<file path="src/rtl/fetch_pkg.sv">
// Shared fetch-side constants: default widths, reset PC and the NOP encoding.
// Imported by the prefetch queue and its FIFO.
package fetch_pkg;

  localparam int          PC_WIDTH   = 32;
  localparam int          INST_WIDTH = 32;
  localparam int          DEPTH      = 4;
  localparam logic [31:0] RESET_PC   = 32'h0000_0000;
  localparam logic [31:0] NOP        = 32'h0000_0013;

endpackage

</file>
<file path="src/rtl/fetch_fifo.sv">
// In-order DEPTH x W FIFO with push, pop, clear and a registered head.
// Ports: clk, rst, push_i/data_i, pop_i, clear_i, count_o, valid_o, head_o.
module fetch_fifo
  import fetch_pkg::*;
#(
  parameter int W     = 64,
  parameter int DEPTH = 4,
  localparam int CW   = $clog2(DEPTH + 1),
  localparam int AW   = $clog2(DEPTH)
) (
  input  logic          clk,
  input  logic          rst,
  input  logic          push_i,
  input  logic [W-1:0]  data_i,
  input  logic          pop_i,
  input  logic          clear_i,
  output logic [CW-1:0] count_o,
  output logic          valid_o,
  output logic [W-1:0]  head_o
);

  logic [W-1:0]  mem_q [DEPTH];
  logic [AW-1:0] rd_q;
  logic [AW-1:0] wr_q;
  logic [CW-1:0] cnt_q;

  always_ff @(posedge clk) begin
    if (rst) begin
      for (int i = 0; i < DEPTH; i++) begin
        mem_q[i] <= '0;
      end
      rd_q  <= '0;
      wr_q  <= '0;
      cnt_q <= '0;
    end else if (clear_i) begin
      rd_q  <= '0;
      wr_q  <= '0;
      cnt_q <= '0;
    end else begin
      if (push_i) begin
        mem_q[wr_q] <= data_i;
        wr_q        <= wr_q + AW'(1);
      end
      if (pop_i) begin
        rd_q <= rd_q + AW'(1);
      end
      cnt_q <= cnt_q + CW'(push_i) - CW'(pop_i);
    end
  end

  assign count_o = cnt_q;
  assign valid_o = (cnt_q != '0);
  assign head_o  = mem_q[rd_q];

endmodule

</file>
<file path="src/rtl/instr_prefetch_unit.sv">
// Fetch prefetch queue: credit-limited imem requests, in-order response
// queue with PCs, drop of stale responses after a redirect.
// Ports: clk, rst; imem_req_{valid,addr,ready}; imem_rsp_{valid,data};
// redirect_{valid,pc}; out_{valid,pc,inst,ready}.
module instr_prefetch_unit
  import fetch_pkg::*;
#(
  parameter int PC_WIDTH   = fetch_pkg::PC_WIDTH,
  parameter int INST_WIDTH = fetch_pkg::INST_WIDTH,
  parameter int DEPTH      = fetch_pkg::DEPTH,
  parameter logic [PC_WIDTH-1:0] RESET_PC =
    PC_WIDTH'(fetch_pkg::RESET_PC)
) (
  input  logic                  clk,
  input  logic                  rst,
  output logic                  imem_req_valid,
  output logic [PC_WIDTH-1:0]   imem_req_addr,
  input  logic                  imem_req_ready,
  input  logic                  imem_rsp_valid,
  input  logic [INST_WIDTH-1:0] imem_rsp_data,
  input  logic                  redirect_valid,
  input  logic [PC_WIDTH-1:0]   redirect_pc,
  output logic                  out_valid,
  output logic [PC_WIDTH-1:0]   out_pc,
  output logic [INST_WIDTH-1:0] out_inst,
  input  logic                  out_ready
);

  localparam int CW = $clog2(DEPTH + 1);
  localparam int W  = PC_WIDTH + INST_WIDTH;

  logic [PC_WIDTH-1:0] fetch_pc_q, fetch_pc_d;
  logic [PC_WIDTH-1:0] rsp_pc_q, rsp_pc_d;
  logic [CW-1:0]       outst_q, outst_d;
  logic [CW-1:0]       drop_q, drop_d;
  logic [CW-1:0]       fifo_cnt;
  logic [CW:0]         inflight;
  logic [W-1:0]        head;
  logic                accept;
  logic                keep;
  logic                pop;

  // outstanding + queued never exceeds DEPTH, so pushes cannot overflow
  assign inflight = {1'b0, outst_q} + {1'b0, fifo_cnt};

  assign imem_req_valid = !rst && !redirect_valid &&
                          (inflight < (CW+1)'(DEPTH));
  assign imem_req_addr  = fetch_pc_q;

  assign accept = imem_req_valid && imem_req_ready;
  assign keep   = imem_rsp_valid && (drop_q == '0) && !redirect_valid;
  assign pop    = out_valid && out_ready;

  always_comb begin
    fetch_pc_d = fetch_pc_q;
    rsp_pc_d   = rsp_pc_q;
    drop_d     = drop_q;
    outst_d    = outst_q + CW'(accept) - CW'(imem_rsp_valid);
    if (accept) begin
      fetch_pc_d = fetch_pc_q + PC_WIDTH'(1);
    end
    if (imem_rsp_valid) begin
      if (drop_q != '0) begin
        drop_d = drop_q - CW'(1);
      end else begin
        rsp_pc_d = rsp_pc_q + PC_WIDTH'(1);
      end
    end
    // everything still in flight after this cycle belongs to the old path
    if (redirect_valid) begin
      fetch_pc_d = redirect_pc;
      rsp_pc_d   = redirect_pc;
      drop_d     = outst_d;
    end
  end

  always_ff @(posedge clk) begin
    if (rst) begin
      fetch_pc_q <= RESET_PC;
      rsp_pc_q   <= RESET_PC;
      outst_q    <= '0;
      drop_q     <= '0;
    end else begin
      assert (!(imem_rsp_valid && (outst_q == '0)));
      fetch_pc_q <= fetch_pc_d;
      rsp_pc_q   <= rsp_pc_d;
      outst_q    <= outst_d;
      drop_q     <= drop_d;
    end
  end

  fetch_fifo #(
    .W     (W),
    .DEPTH (DEPTH)
  ) u_fifo (
    .clk     (clk),
    .rst     (rst),
    .push_i  (keep),
    .data_i  ({rsp_pc_q, imem_rsp_data}),
    .pop_i   (pop),
    .clear_i (redirect_valid),
    .count_o (fifo_cnt),
    .valid_o (out_valid),
    .head_o  (head)
  );

  assign out_pc   = head[W-1:INST_WIDTH];
  assign out_inst = head[INST_WIDTH-1:0];

endmodule

</file>
<file path="config.mk">
export PLATFORM = asap7
export DESIGN_NAME = instr_prefetch_unit
export DESIGN_NICKNAME = d
export VERILOG_FILES = /design/src/rtl/fetch_pkg.sv /design/src/rtl/fetch_fifo.sv /design/src/rtl/instr_prefetch_unit.sv
export SDC_FILE = /design/constraint.sdc
export NUM_CORES = 1
export LEC_CHECK = 0
export BUFFER_PORTS_ARGS = -buffer_cell BUFx4_ASAP7_75t_R
export CAP_MARGIN = 20
export CELL_PAD_IN_SITES_DETAIL_PLACEMENT = 1
export CELL_PAD_IN_SITES_GLOBAL_PLACEMENT = 1
export CORE_MARGIN = 1.5
export CORE_UTILIZATION = 35
export CORNER = WC
export CTS_CLUSTER_DIAMETER = 30
export DETAILED_ROUTE_END_ITERATION = 7
export PLACE_DENSITY_LB_ADDON = 0.12
export REMOVE_ABC_BUFFERS = 1
export SETUP_SLACK_MARGIN = 15.0
export SYNTH_ARGS = -nofsm -noshare
export SYNTH_HDL_FRONTEND = slang
export SYNTH_SLANG_ARGS = --single-unit
</file>
<file path="constraint.sdc">
# times in ps, capacitances in fF
create_clock -name clk -period 922 [get_ports clk]
set_input_delay 276.6 -clock clk [delete_from_list [all_inputs] [get_ports clk]]
set_output_delay 276.6 -clock clk [all_outputs]
set_load 10 [all_outputs]
</file>
* Word-level counts from Yosys, hierarchy flattened
Memory sizes are Yosys's and may differ from the RTL's. A register that Yosys moved wholly into a read port is not among the register bits.
Index checks and enable logic that the tools add are counted.
** Word-level totals
- Bits in registers :: 77
- Bits in writable memories :: 256
- Word-level logic and storage cells :: 57
- Memory bits (read-only) :: 0
- Latch bits :: 0
- Memories :: 1
** Cells by class
- Equal/unequal tests :: 1
- Order comparisons :: 1
- Shift operators :: 0
- Reduce and logical (&&, ||, !) cells :: 18
- Divide/modulo/power cells :: 0
- Bitwise gates (word level) :: 0
- Multiplexer cells :: 19
- Multipliers :: 0
- $add $sub $neg :: 10
** Memories
- u_fifo.mem_q :: words 4, width 64, read ports 1, clocked after memory_dff 1, write ports 4, line fetch_fifo.sv:22 : logic [W-1:0] mem_q [DEPTH];
** Operator list (count)
- 32-bit two-way mux :: 5
- 32-bit by 1-bit adder with 32-bit output, second input constant :: 2
- 64-bit two-way mux :: 1
- 64-bit OR reduction :: 1
- 3-bit two-way mux :: 3
- 1-bit two-way mux :: 7
- 3-bit by 1-bit adder with 3-bit output :: 2
- 1-bit logical AND :: 6
- 2-bit two-way mux :: 3
- 2-bit nonzero test :: 3
- 3-bit nonzero test :: 2
- 3-bit by 1-bit subtractor with 3-bit output :: 2
- 2-bit by 1-bit adder with 2-bit output, second input constant :: 2
- 3-bit by 3-bit adder with 4-bit output :: 1
- 4-bit by 3-bit less-than comparator with 1-bit output, second input constant :: 1
- 2-bit AND reduction :: 2
- 3-bit logical NOT :: 1
- 3-bit by 1-bit subtractor with 3-bit output, second input constant :: 1
- 1-bit logical NOT :: 2
- 2-bit inequality test, second input constant :: 1
- 2-bit OR reduction :: 1

* Depth between registers and ports, before layout
Gate-level depths: netlist of the first run.
- Depth after elaboration :: 9
- Depth in mapped cells :: 12
- Gate-level depth less buffers :: 10

* Modules after synthesis
A second synthesis of the first run with hierarchy kept.
** Unflattened totals
- Cells, all modules :: 2154
- Area total of the unflattened synthesis :: 261.988 sq um
** Modules (own cells, without submodules)
- fetch_fifo :: seq. area each 77.274 sq um, cells an instance 1609, area each 197.428 sq um, instances 1
- instr_prefetch_unit :: seq. area each 20.412 sq um, cells an instance 545, area each 64.560 sq um, instances 1

* Worst setup path before layout of the first run
OpenSTA, ideal clock, no wires.
- Kind :: input to register
- Start :: in redirect_valid
- End :: reg drop_q[2]
- Setup slack :: 121.1 ps
- Library setup time :: 28.9 ps
- Stages on the path :: 12
- Required time :: 893.1 ps
- Data arrival time :: 772.0 ps
- Cells stage by stage :: OR2x2 > BUFx2 > AO211x2 > INVx2 > BUFx2 > AND3x1 > OAI21x1 > FAx1 > XOR2x2 > XNOR2x2 > AND2x2 > AO21x1
** On the way
- Cells in the longest elaborated chain, start to end :: 7
** RTL lines
- from (decl) :: line instr_prefetch_unit.sv:21 : input logic redirect_valid,
- 1-bit logical NOT :: line instr_prefetch_unit.sv:46 : assign imem_req_valid = !rst && !redirect_valid &&
- 1-bit logical AND (2 in series) :: line instr_prefetch_unit.sv:46
- via imem_req_valid :: line instr_prefetch_unit.sv:16 : output logic imem_req_valid,
- 1-bit logical AND :: line instr_prefetch_unit.sv:50 : assign accept = imem_req_valid && imem_req_ready;
- 3-bit by 1-bit adder with 3-bit output :: line instr_prefetch_unit.sv:58 : outst_d = outst_q + CW'(accept) - CW'(imem_rsp_valid);
- 3-bit by 1-bit subtractor with 3-bit output :: line instr_prefetch_unit.sv:58
- 3-bit two-way mux :: line instr_prefetch_unit.sv:70 : if (redirect_valid) begin
- to (signal assigned) :: line instr_prefetch_unit.sv:88 : drop_q <= drop_d;
- to (decl) :: line instr_prefetch_unit.sv:35 : logic [CW-1:0] drop_q, drop_d;
The timed path passes the listed nets, and every way through them passes these cells.
A chain may end at the register's enable or synchronous reset.

==> metrics.md, run 1 <==
| Metric | Value |
|---|---|
| Post-route cell area | about 270 um2 |
| Sequential cell area fraction in the yosys report | 0.398 |
| CTS sink cnt | approximately 340 |
| CTS tree | done |
| Worst path cell trace | BUFx6f, OA211x2, AO21x1, BUFx4 |
| Global-route wire length before repair | 9580 um |
| XOR/XNOR Fraction of Synth Area | 0.0131 |
| Via count | 17486 |
| Placer Congestion | 0.539 |
| Post-cts hold buffer count | 0 |
| Arrival @ worst endpoint | 606 ps |
| Largest net degree at the start of global routing | 73 |
| Post-synth ARST share | 0 |
| I/O pin cnt | 168 |
| Startpoint Class | flip-flop |
| Core Area | 693 um2 |
| Sequential cell area | between 90 and 100 um2 |
| Count of mapped cells out of synthesis | between 1500 and 2000 |
| Vias in the first global route | 16428 |
| IO buf count | 167 |
| GRT Total Usage | 0.0859 |
| H-tree level count | 1 |
| Post-route ant nets | 0 |
| Clock slew seen by the registers of the worst setup and hold paths | 24 ps |
| Synth Cell Area | 245 um2 |
| Number of nets in the layout | around 2000 |
| DP Wirelength | 4190 um |
| Aggregate global routing overflow | 0 |
| Critical Path RT | between 600 and 700 ps |
| Inserted Clock Buffers | 21 |
| Register bit total from synthesis | approximately 340 |
| Fmax | 1130 MHz |
| Filler cells | slightly above 4000 |
| Vias/cell | 7.88 |
| Setup Skew | 13.7 ps |
| Max Buffers Root-to-Sink | 3 |
| Simple-Gate Fraction of Synth Area | 0.173 |
| Clock root buffer | BUFx8 |
| Sequential share of power | 0.477 |
| Post-synthesis adder-cell area fraction | 0.00166 |
| Total Die Area | 869 um2 |
| Die Y-Extent | 29.5 um |
| Hold Crit Depth | 1 |
| Cell Rows | 97 |
| Complex-gate fraction of the synthesized area | 0.317 |
| # DRC | 0 |
| P_leak | 3.76 uW |
| ANT cells | 0 |
| Ys Warns | 1 |
| Top_reg_cell synth | DFFHQNx1 |
| Final hold violation count | 0 |
| Register-to-Register Path Depth | 5 |
| Final setup fails | 0 |
| Combinational share of power | 0.178 |
| Final core occ | 0.386 |
| Share of post-route cells with drive strength above 1 | 0.280 |
| Slew Limit Fails | 0 |
| Worst slew margin | 0.128 |
| Drt wl/cell | 2.87 um |
| Initial DRC Count | ~360 |
| Final period utilization | 0.958 |
| Worst R2R Start | rsp_pc_q[0] |
| Multi-input logic area | 124 um2 |
| Clock share of power | 0.346 |
| R2R Setup Slk | 346 ps |
| Synthesized area per cell | roughly 0.13 um2 |
| Worst-skew pair later-pin latency | between 100 and 150 ps |
| DP Area | between 200 and 300 um2 |
| Hold Startpoint | u_fifo.mem_q[3][53] |
| Maximum VDD drop | 1.82 mV |
| TritonRoute pass-1 iters | 4 |
| RSZ-0062 raised after global routing | no |
| Crit. End Element | output pin |
| Outcome | finished clean |
| Routed wire length | 6370 um |
| Critical Path Fanout Max | 48 |
| Setup repair bufs after CTS | 0 |
| Die W | 29.5 um |
| Max stage delay on crit path | 179 ps |
| Fin crit period | 883 ps |
| Worst Tran Pin Value | ~280 ps |
| Min-Delay Path Class | flip-flop to flip-flop |
| Largest family of logic cells by synthesized area | compound AO/OA/AOI/OAI gates |
| Initial Utilization | 0.354 |
| Synth cell types | 37 |
| Switch Pwr | 219 uW |
| CTS resizes | 0 |
| Crit Path Class | flip-flop to output pin |
| Int Power | 565 uW |
| Power per cell area | 2940 mW/mm2 |
| P&R area growth vs syn | 9.05% |
| Max-cap violations | 0 |
| Sw frac | 0.278 |
| Max stage delay cell, worst path | DFFHQNx3 |
-- worst paths after layout --
kind / end
max: out_pc[30]
min: u_fifo.mem_q[3][53]
max reg2reg: rsp_pc_q[28]
min reg2reg: u_fifo.mem_q[3][53]
-- kinds of logic after synthesis --
family | after synthesis
buffers and inverters | 406
adder cells (fa/ha/maj) | 2
AND/OR/NAND/NOR | 466
XOR/XNOR | 20
AO/OA/AOI/OAI | 702
flip-flops | 335
-- worst max-delay path: cells and delay by family (launching register included) --
family	cells	cell delay, ps
compound gates	2	116
buf+inv	2	133
flops	1	179
-- state kept, by name, indices dropped and copies added (netlist names), named ones only --
name,flops
u_fifo.mem_q,256
imem_req_addr,32
rsp_pc_q,32
drop_q,3
outst_q,3
u_fifo.count_o,3
u_fifo.rd_q,2
u_fifo.wr_q,2
-- layout by cell type (no fill, tap or decap), drive strengths merged --
master	Yosys	final
OAI22	23	23
NAND2	85	85
AO211	1	1
AND5	7	7
OA31	6	6
OR5	16	16
OAI21	173	173
BUF	199	240
FA	2	2
AO21	188	188
AND2	32	32
OR4	28	28
AND4	12	12
AO32	21	21
XNOR2	16	16
DFFHQN	335	335
AO31	6	6
XOR2	4	4
OA211	76	76
NOR2	91	91
NAND3	1	1
NOR3	5	5
INV	207	211
OR3	136	136
OR2	24	24
AND3	29	29
AO33	1	1
AO22	48	48
AOI211	5	5
OA21	139	139
AO221	5	5
AOI21	10	10
-- metrics by stage --
stage	setup TNS, ps	setup slack, ps	total power, uW	std cells	hold WS (ps)
after floorplan	-93860	-1060	484	1732	75.5
after global routing	0	16.6	811	2219	80.5
final	0	39.0	788	2219	77.8
after CTS	0	35.1	794	2219	77.9
after detailed placement	0	102	528	2182	78.0
after global placement	0	99.6	527	2182	77.1
-- area by class of cell --
| type | count | share of cell area |
|---|---|---|
| Clock buffer | 33 | 0.0311 |
| Clock inverter | 4 | 0.00136 |
| Inverter | 207 | 0.0341 |
| Multi-Input combinational cell | 1190 | 0.463 |
| Sequential cell | 335 | 0.365 |
| Tap cell | 243 | 0.0265 |
| Timing Repair Buffer | 207 | 0.0789 |
-- power groups by stage --
| stage | combinational (uW) | clock [uW] | sequential [uW] |
|---|---|---|---|
| after floorplan | 99.5 | 0 | 384 |
| after global placement | 141 | 0 | 386 |
| after detailed placement | 141 | 0 | 387 |
| after CTS | 142 | 277 | 375 |
| after global routing | 147 | 288 | 376 |
| final | 140 | 272 | 375 |
-- synthesized netlist by cell type, drive strengths merged, types with 6 or more instances --
master | n | share of area
AND2 | 32 | 0.011
AND3 | 29 | 0.010
AND4 | 12 | 0.0050
AND5 | 7 | 0.0033
AO21 | 188 | 0.067
AO22 | 48 | 0.026
AO31 | 6 | 0.0057
AO32 | 21 | 0.010
AOI21 | 10 | 0.0048
BUF | 199 | 0.060
DFFHQN | 335 | 0.40
INV | 207 | 0.037
NAND2 | 85 | 0.030
NOR2 | 91 | 0.032
OA21 | 139 | 0.058
OA211 | 76 | 0.036
OA31 | 6 | 0.0053
OAI21 | 173 | 0.082
OAI22 | 23 | 0.014
OR2 | 24 | 0.0086
OR3 | 136 | 0.049
OR4 | 28 | 0.012
OR5 | 16 | 0.0076
XNOR2 | 16 | 0.011
-- layer usage --
metal	vias to the layer above	GRT usage	wire length, um
M7	-	0	0
M5	0	0.0108	103
M1	6697	-	-
M3	658	0.168	2940
M6	0	0	0
M4	95	0.0217	475
M2	10036	0.217	2850
(Power assumes the default switching activity.)
==> run 2: changes to the inputs <==
--- a/config.mk
+++ b/config.mk
@@ -5,6 +5,7 @@
 export SDC_FILE = /design/constraint.sdc
 export NUM_CORES = 1
 export LEC_CHECK = 0
+export ABC_AREA = 1
 export BUFFER_PORTS_ARGS = -buffer_cell BUFx4_ASAP7_75t_R
 export CAP_MARGIN = 20
 export CELL_PAD_IN_SITES_DETAIL_PLACEMENT = 1
@@ -17,6 +18,7 @@
 export PLACE_DENSITY_LB_ADDON = 0.12
 export REMOVE_ABC_BUFFERS = 1
 export SETUP_SLACK_MARGIN = 15.0
+export SKIP_CTS_REPAIR_TIMING = 1
 export SYNTH_ARGS = -nofsm -noshare
 export SYNTH_HDL_FRONTEND = slang
 export SYNTH_SLANG_ARGS = --single-unit
==> run 2 against run 1 <==
Critical path depth rose by 2. Worst setup slack improved by 38 ps. Core utilization rose by 0.66 points. Routed wire length fell by 3.4%. Largest power group unchanged. Global-route usage fell by 0.23 points.
==> metrics.md, run 2 <==
| Metric | Value |
|---|---|
| Outcome | finished clean |
| Filler cells | 4049 (+0.55%) |
| Drt wl/cell | 2.75 um (-4.1%) |
| Setup Skew | 14.7 ps (+0.967 ps) |
| Number of nets in the layout | 2051 (+0.84%) |
| Most common cell after layout, fill and taps aside | INVx1 |
| Die W | 29.3 um (-0.70%) |
| H-tree level count | 1 (unchanged) |
| Post-route ant nets | 0 (unchanged) |
| GRT Total Usage | 0.0836 (-0.00228) |
| Via count | 16487 (-5.7%) |
| Global-route wire length before repair | 9230 um (-3.6%) |
| P_leak | 3.62 uW (-3.6%) |
| Worst R2R Start | drop_q[0] |
| Yosys top cell area share | 0.405 (+0.00628) |
| Hold Startpoint | u_fifo.mem_q[3][1] |
| Cell Rows | 96 (-1.0%) |
| Clock slew seen by the registers of the worst setup and hold paths | 23 ps (about the same) |
| Largest cells by area after synthesis | DFFHQNx1 40%, AO22x2 14%, AO21x1 11%, INVx1 6.3%, NAND2x1 4.7% |
| Initial Utilization | 0.355 (+0.00104) |
| Initial DRC Count | 184 (-48%) |
| Routed wire length | 6150 um (-3.4%) |
| Share of post-route cells with drive strength above 1 | 0.319 (+0.0386) |
| Die Y-Extent | 29.3 um (-0.70%) |
| Sequential cell area | 97.7 um2 (unchanged) |
| Vias/cell | 7.38 (-6.4%) |
| Worst Tran Pin Value | 250 ps (-29.3 ps) |
| Top_reg_cell synth | DFFHQNx1 |
| Max Buffers Root-to-Sink | 3 (unchanged) |
| Total Die Area | 856 um2 (-1.4%) |
| Startpoint Class | flip-flop |
| CTS sink cnt | 335 (unchanged) |
| Post-synth top area cell | DFFHQNx1 |
| Largest net degree at the start of global routing | 74 (+1.4%) |
| Most frequent cells in the layout | 345 x INVx1, 333 x DFFHQNx1, 317 x AO21x1 |
| Post-Layout Cell Count | 2235 (+0.72%) |
| Post-synth ARST share | 0 (unchanged) |
| RSZ-0062 raised after global routing | no |
| Multi-input logic area | 117 um2 (-5.2%) |
| Most common cell in the netlist | INVx1 |
| CTS tree | done |
| Vias in the first global route | 15924 (-3.1%) |
| Placer Congestion | 0.537 (-0.33%) |
| Pwr Total | 792 uW (+0.60%) |
| Clock root buffer | BUFx8 |
| DP Wirelength | 3960 um (-5.6%) |
| Worst-skew pair later-pin latency | 134 ps (about the same) |
| Critical Path RT | 645 ps (about the same) |
| # DRC | 0 (unchanged) |
| Fin crit period | 845 ps (-37.8 ps) |
| Ys Warns | 1 (unchanged) |
| Power per cell area | 2970 mW/mm2 (+0.76%) |
| Max reg flops | 256 (unchanged) |
| TritonRoute pass-1 iters | 5 (+1) |
| Critical Path Fanout Max | 31 (-35%) |
| Synth Cell Area | 241 um2 (-1.6%) |
| Worst slew margin | 0.220 (+0.0915) |
| Crit Path Class | flip-flop to output pin |
| Min-Delay Path Class | flip-flop to flip-flop |
| Placed cells | 2197 (+0.69%) |
| Most flops, register | u_fifo.mem_q |
| Aggregate global routing overflow | 0 (unchanged) |
| Maximum VDD drop | 1.77 mV (-2.7%) |
| IO buf count | 167 (unchanged) |
| Final hold violation count | 0 (unchanged) |
| Final setup fails | 0 (unchanged) |
| P&R area growth vs syn | 10.6% |
| Synthesized area per cell | 0.128 um2 (+0.64%) |
| I/O pin cnt | 168 (unchanged) |
| Core Area | 680 um2 (-1.8%) |
| ANT cells | 0 (unchanged) |
| Arrival @ worst endpoint | 569 ps (-38 ps) |
| Final period utilization | 0.917 (-0.0410) |
| Max-cap violations | 0 (unchanged) |
| Synth cell types | 41 (+11%) |
| Crit. End Element | output pin |
| Fmax | 1180 MHz (+4.5%) |
| Commonest cells post-synth | 347 x INVx1, 335 x DFFHQNx1, 317 x AO21x1 |
| Slew Limit Fails | 0 (unchanged) |
| Count of mapped cells out of synthesis | 1889 (-2.2%) |
| Inserted Clock Buffers | 21 (unchanged) |
| Register bit total from synthesis | 335 (unchanged) |
| Sequential cell area fraction in the yosys report | 0.405 (+0.00628) |
==> run 2: logic make-up (layout without fill, tap and decap cells) <==
logic type | Yosys count | in the layout | synth area share
buffers and inverters | 486 | 591 | 0.110
XOR/XNOR | 11 | 11 | 0.00731
AND/OR/NAND/NOR | 322 | 322 | 0.133
AO/OA/AOI/OAI | 733 | 733 | 0.344
flip-flops | 335 | 335 | 0.405
adder cells (fa/ha/maj) | 2 | 2 | 0.00169
==> run 2: critical path: stages, from the launching register on <==
cell	delay (ps)
DFFHQNx3	113
INVx3	72
BUFx5	98
AO21x1	38
AO21x1	28
NAND2x1	18
BUFx4	57
==> run 2: through the flow <==
step	setup WS (ps)	area [um2]	util	TNS (ps)	hold WS, ps
after floorplan	-807	231	-	-51617	90.1
after global placement	139	258	0.379	0	96.4
after detailed placement	138	258	0.379	0	96.3
after CTS	63.2	267	0.393	0	97.3
after global routing	48.2	267	0.393	0	99.3
final	76.8	267	0.393	0	96.4
==> run 2: power breakdown <==
group          internal [uW]  switching, uW  leakage (uW)
Sequential               357           10.6         0.861
Combinational           55.1           86.6          2.57
Clock                    152            128         0.190
Total                    564            225          3.62
==> run 2: final timing paths <==
kind / end / slack [ps] / cells after the start
worst max-delay path: out_inst[7] / 77 / 6
worst min-delay path: u_fifo.mem_q[3][1] / 96 / 2
worst max register to register: u_fifo.mem_q[3][0] / 353 / 9
worst min register to register: u_fifo.mem_q[3][1] / 96 / 2
==> run 2: layout make-up <==
| class | count | share of cell area |
|---|---|---|
| Multi-Input combinational cell | 1068 | 0.439 |
| Sequential cell | 335 | 0.366 |
| Timing Repair Buffer | 193 | 0.0746 |
| Inverter | 360 | 0.0601 |
| Clock buffer | 29 | 0.0308 |
| Tap cell | 241 | 0.0263 |
| Clock inverter | 9 | 0.00289 |
==> run 2: routing by layer <==
metal | GRT usage | vias up | wire [um]
M7 | 0 | - | 0
M6 | 0 | 0 | 0
M5 | 0.00971 | 2 | 86
M4 | 0.0223 | 87 | 422
M3 | 0.163 | 595 | 2800
M2 | 0.212 | 9358 | 2850
M1 | - | 6445 | -
==> run 3: changes to the inputs <==
--- a/config.mk
+++ b/config.mk
@@ -13,6 +13,7 @@
 export CORE_MARGIN = 1.5
 export CORE_UTILIZATION = 35
 export CORNER = WC
+export CTS_BUF_LIST = BUFx4_ASAP7_75t_R BUFx8_ASAP7_75t_R
 export CTS_CLUSTER_DIAMETER = 30
 export DETAILED_ROUTE_END_ITERATION = 7
 export PLACE_DENSITY_LB_ADDON = 0.12
==> run 3 against run 2 <==
Sequential cell count unchanged. Die area unchanged. Clock power up 12%. Worst setup slack better by 11 ps. Combinational power about the same. Largest cell class unchanged.
==> metrics.md, run 3 (synthesis results as in run 2) <==
| Metric | Value |
|---|---|
| Startpoint Class | flip-flop |
| Worst R2R Start | drop_q[0] |
| Combinational share of power | 0.175 (-0.007) |
| Hold Crit Depth | 2 (unchanged) |
| Via count | 16754 (+1.6%) |
| Most flops, register | u_fifo.mem_q |
| Critical Path Fanout Max | 31 (unchanged) |
| Largest net degree at the start of global routing | 74 (unchanged) |
| Initial Utilization | 0.355 (unchanged) |
| Register-to-Register Path Depth | 9 (unchanged) |
| Worst reg2reg endpoint | u_fifo.mem_q[3][50] |
| Final hold violation count | 0 (unchanged) |
| GRT Total Usage | 0.0849 (+0.00134) |
| Core Area | 680 um2 (unchanged) |
| Routed length on M2 | 2850 um (+0.11%) |
| DP Wirelength | 3960 um (unchanged) |
| Inserted Clock Buffers | 46 (+120%) |
| Busiest grt layer | M2 |
| Switch Pwr | 222 uW (-1.2%) |
| Fmax | 1200 MHz (+1.3%) |
| M4 wire len | 424 um (+0.47%) |
| Vias in the first global route | 16226 (+1.9%) |
| GR M2 Demand/Resource | 0.211 (-0.000607) |
| Hold Path End | u_fifo.mem_q[3][1] |
| Hold Startpoint | u_fifo.mem_q[3][1] |
| DP Area | 258 um2 (unchanged) |
| Post-Layout Cell Count | 2277 (+1.9%) |
| Hold slack | 96.8 ps (+0.481 ps) |
| Crit. End Element | output pin |
| Drt wl/cell | 2.73 um (-0.92%) |
| Filler cells | 4075 (+0.64%) |
| Final setup fails | 0 (unchanged) |
| Placed cells | 2197 (unchanged) |
| Crit Path Class | flip-flop to output pin |
| Total Die Area | 856 um2 (unchanged) |
| Worst-skew pair later-pin latency | 123 ps (-11 ps) |
| H-tree level count | 2 (+1) |
| Power per cell area | 3060 mW/mm2 (+3.2%) |
| M4 Track Usage GR | 0.0262 (+0.00391) |
| Fin crit period | 834 ps (-10.9 ps) |
| Post-route ant nets | 0 (unchanged) |
| Number of nets in the layout | 2076 (+1.2%) |
| Setup TNS | 0 ps (unchanged) |
| Die Y-Extent | 29.3 um (unchanged) |
| Max Buffers Root-to-Sink | 3 (unchanged) |
| Worst Tran Pin Value | 253 ps (+3.05 ps) |
| Min-Delay Path Class | flip-flop to flip-flop |
| TritonRoute pass-1 iters | 3 (-2) |
| Maximum VDD drop | 1.07 mV (-39%) |
| Cell Rows | 96 (unchanged) |
| Arrival @ worst endpoint | 558 ps (-11 ps) |
| Global-route wire length before repair | 9340 um (+1.1%) |
| Vias/cell | 7.36 (-0.25%) |
| Placer Congestion | 0.537 (unchanged) |
| M3 usage | 0.163 (+0.000239) |
| R2R Setup Slk | 362 ps (+9 ps) |
| I/O pin cnt | 168 (unchanged) |
| Sequential share of power | 0.446 (-0.019) |
| Sequential cell area | 97.7 um2 (unchanged) |
| Setup Skew | 8.85 ps (-5.86 ps) |
| Routed wire length | 6210 um (+0.94%) |
| Post-route cell area | 270 um2 (+1.1%) |
| # DRC | 0 (unchanged) |
| Max-cap violations | 0 (unchanged) |
| Slew Limit Fails | 0 (unchanged) |
| Max reg flops | 256 (unchanged) |
| Initial DRC Count | 195 (+6.0%) |
| CTS tree | done |
| Clock share of power | 0.379 (+0.026) |
| Most common cell after layout, fill and taps aside | INVx1 |
| Outcome | finished clean |
| Critical Path RT | 645 ps (about the same) |
| Sw frac | 0.269 (-0.0149) |
| P_leak | 3.65 uW (+0.78%) |
| M3 wire length | 2800 um (+0.25%) |
| Final period utilization | 0.905 (-0.0118) |
| CTS sink cnt | 335 (unchanged) |
| IO buf count | 167 (unchanged) |
| Pwr Total | 826 uW (+4.3%) |
| RSZ-0062 raised after global routing | no |
| Most frequent cells in the layout | 345 x INVx1, 333 x DFFHQNx1, 317 x AO21x1 |
| P&R area growth vs syn | 11.8% |
| Aggregate global routing overflow | 0 (unchanged) |
| Clock root buffer | BUFx8 |
| Int Power | 601 uW (+6.5%) |
| Die W | 29.3 um (unchanged) |
| Clock slew seen by the registers of the worst setup and hold paths | 21 ps (-2 ps) |
| ANT cells | 0 (unchanged) |
| Worst slew margin | 0.210 (-0.00953) |
| Share of post-route cells with drive strength above 1 | 0.333 (+0.0140) |
| Multi-input logic area | 117 um2 (unchanged) |
-- run 3: changes by cell type in the layout (fill, tap and decap cells not counted), moves of 2 or more --
cell	delta
BUFx4	+22
BUFx4f	-2
BUFx10	-4
BUFx16f	-18
INVx2	+2
BUFx8	+51
BUFx24	-2
INVx3	-6
-- run 3: critical path, cell delays in order (launching register included) --
cell and delay [ps]:
DFFHQNx3 112, INVx3 72, BUFx5 98, AO21x1 38
AO21x1 28, NAND2x1 18, BUFx4 57
-- run 3: worst max path at each step --
stage	from	end	slack, ps	depth (start not counted)
finish	flip-flop	out_inst[7]	88	6
global route	flip-flop	out_inst[7]	58	6
CTS	flip-flop	out_inst[7]	76	6
detailed placement	rst	imem_req_valid	138	6
global placement	rst	imem_req_valid	139	6
floorplan	flip-flop	out_inst[0]	-807	4
-- run 3: routing by layer --
| metal | vias up | share of wire |
|---|---|---|
| M7 | - | 0 |
| M6 | 0 | 0 |
| M5 | 2 | 0.021 |
| M4 | 134 | 0.068 |
| M3 | 604 | 0.45 |
| M2 | 9502 | 0.46 |
| M1 | 6512 | - |
-- run 3: layout make-up --
cell class,instances,share of cell area
multi-input combinational,1068,0.434
sequential,335,0.362
timing repair buffer,193,0.0738
inverter,360,0.0595
clock buffer,76,0.0433
tap,241,0.0260
clock inverter,4,0.00103
-- run 3: metrics by stage --
stage,setup slack [ps],utilization
after floorplan,-807,-
after global placement,139,0.379
after detailed placement,138,0.379
after CTS,75.9,0.397
after global routing,57.9,0.397
final,87.7,0.397
-- run 3: power by group through the flow --
stage	Sequential [uW]	Combinational [uW]	Clock (uW)
floorplan	379	105	0
CTS	369	146	318
finish	369	144	313
global placement	380	145	0
detailed placement	380	146	0
global route	370	151	330
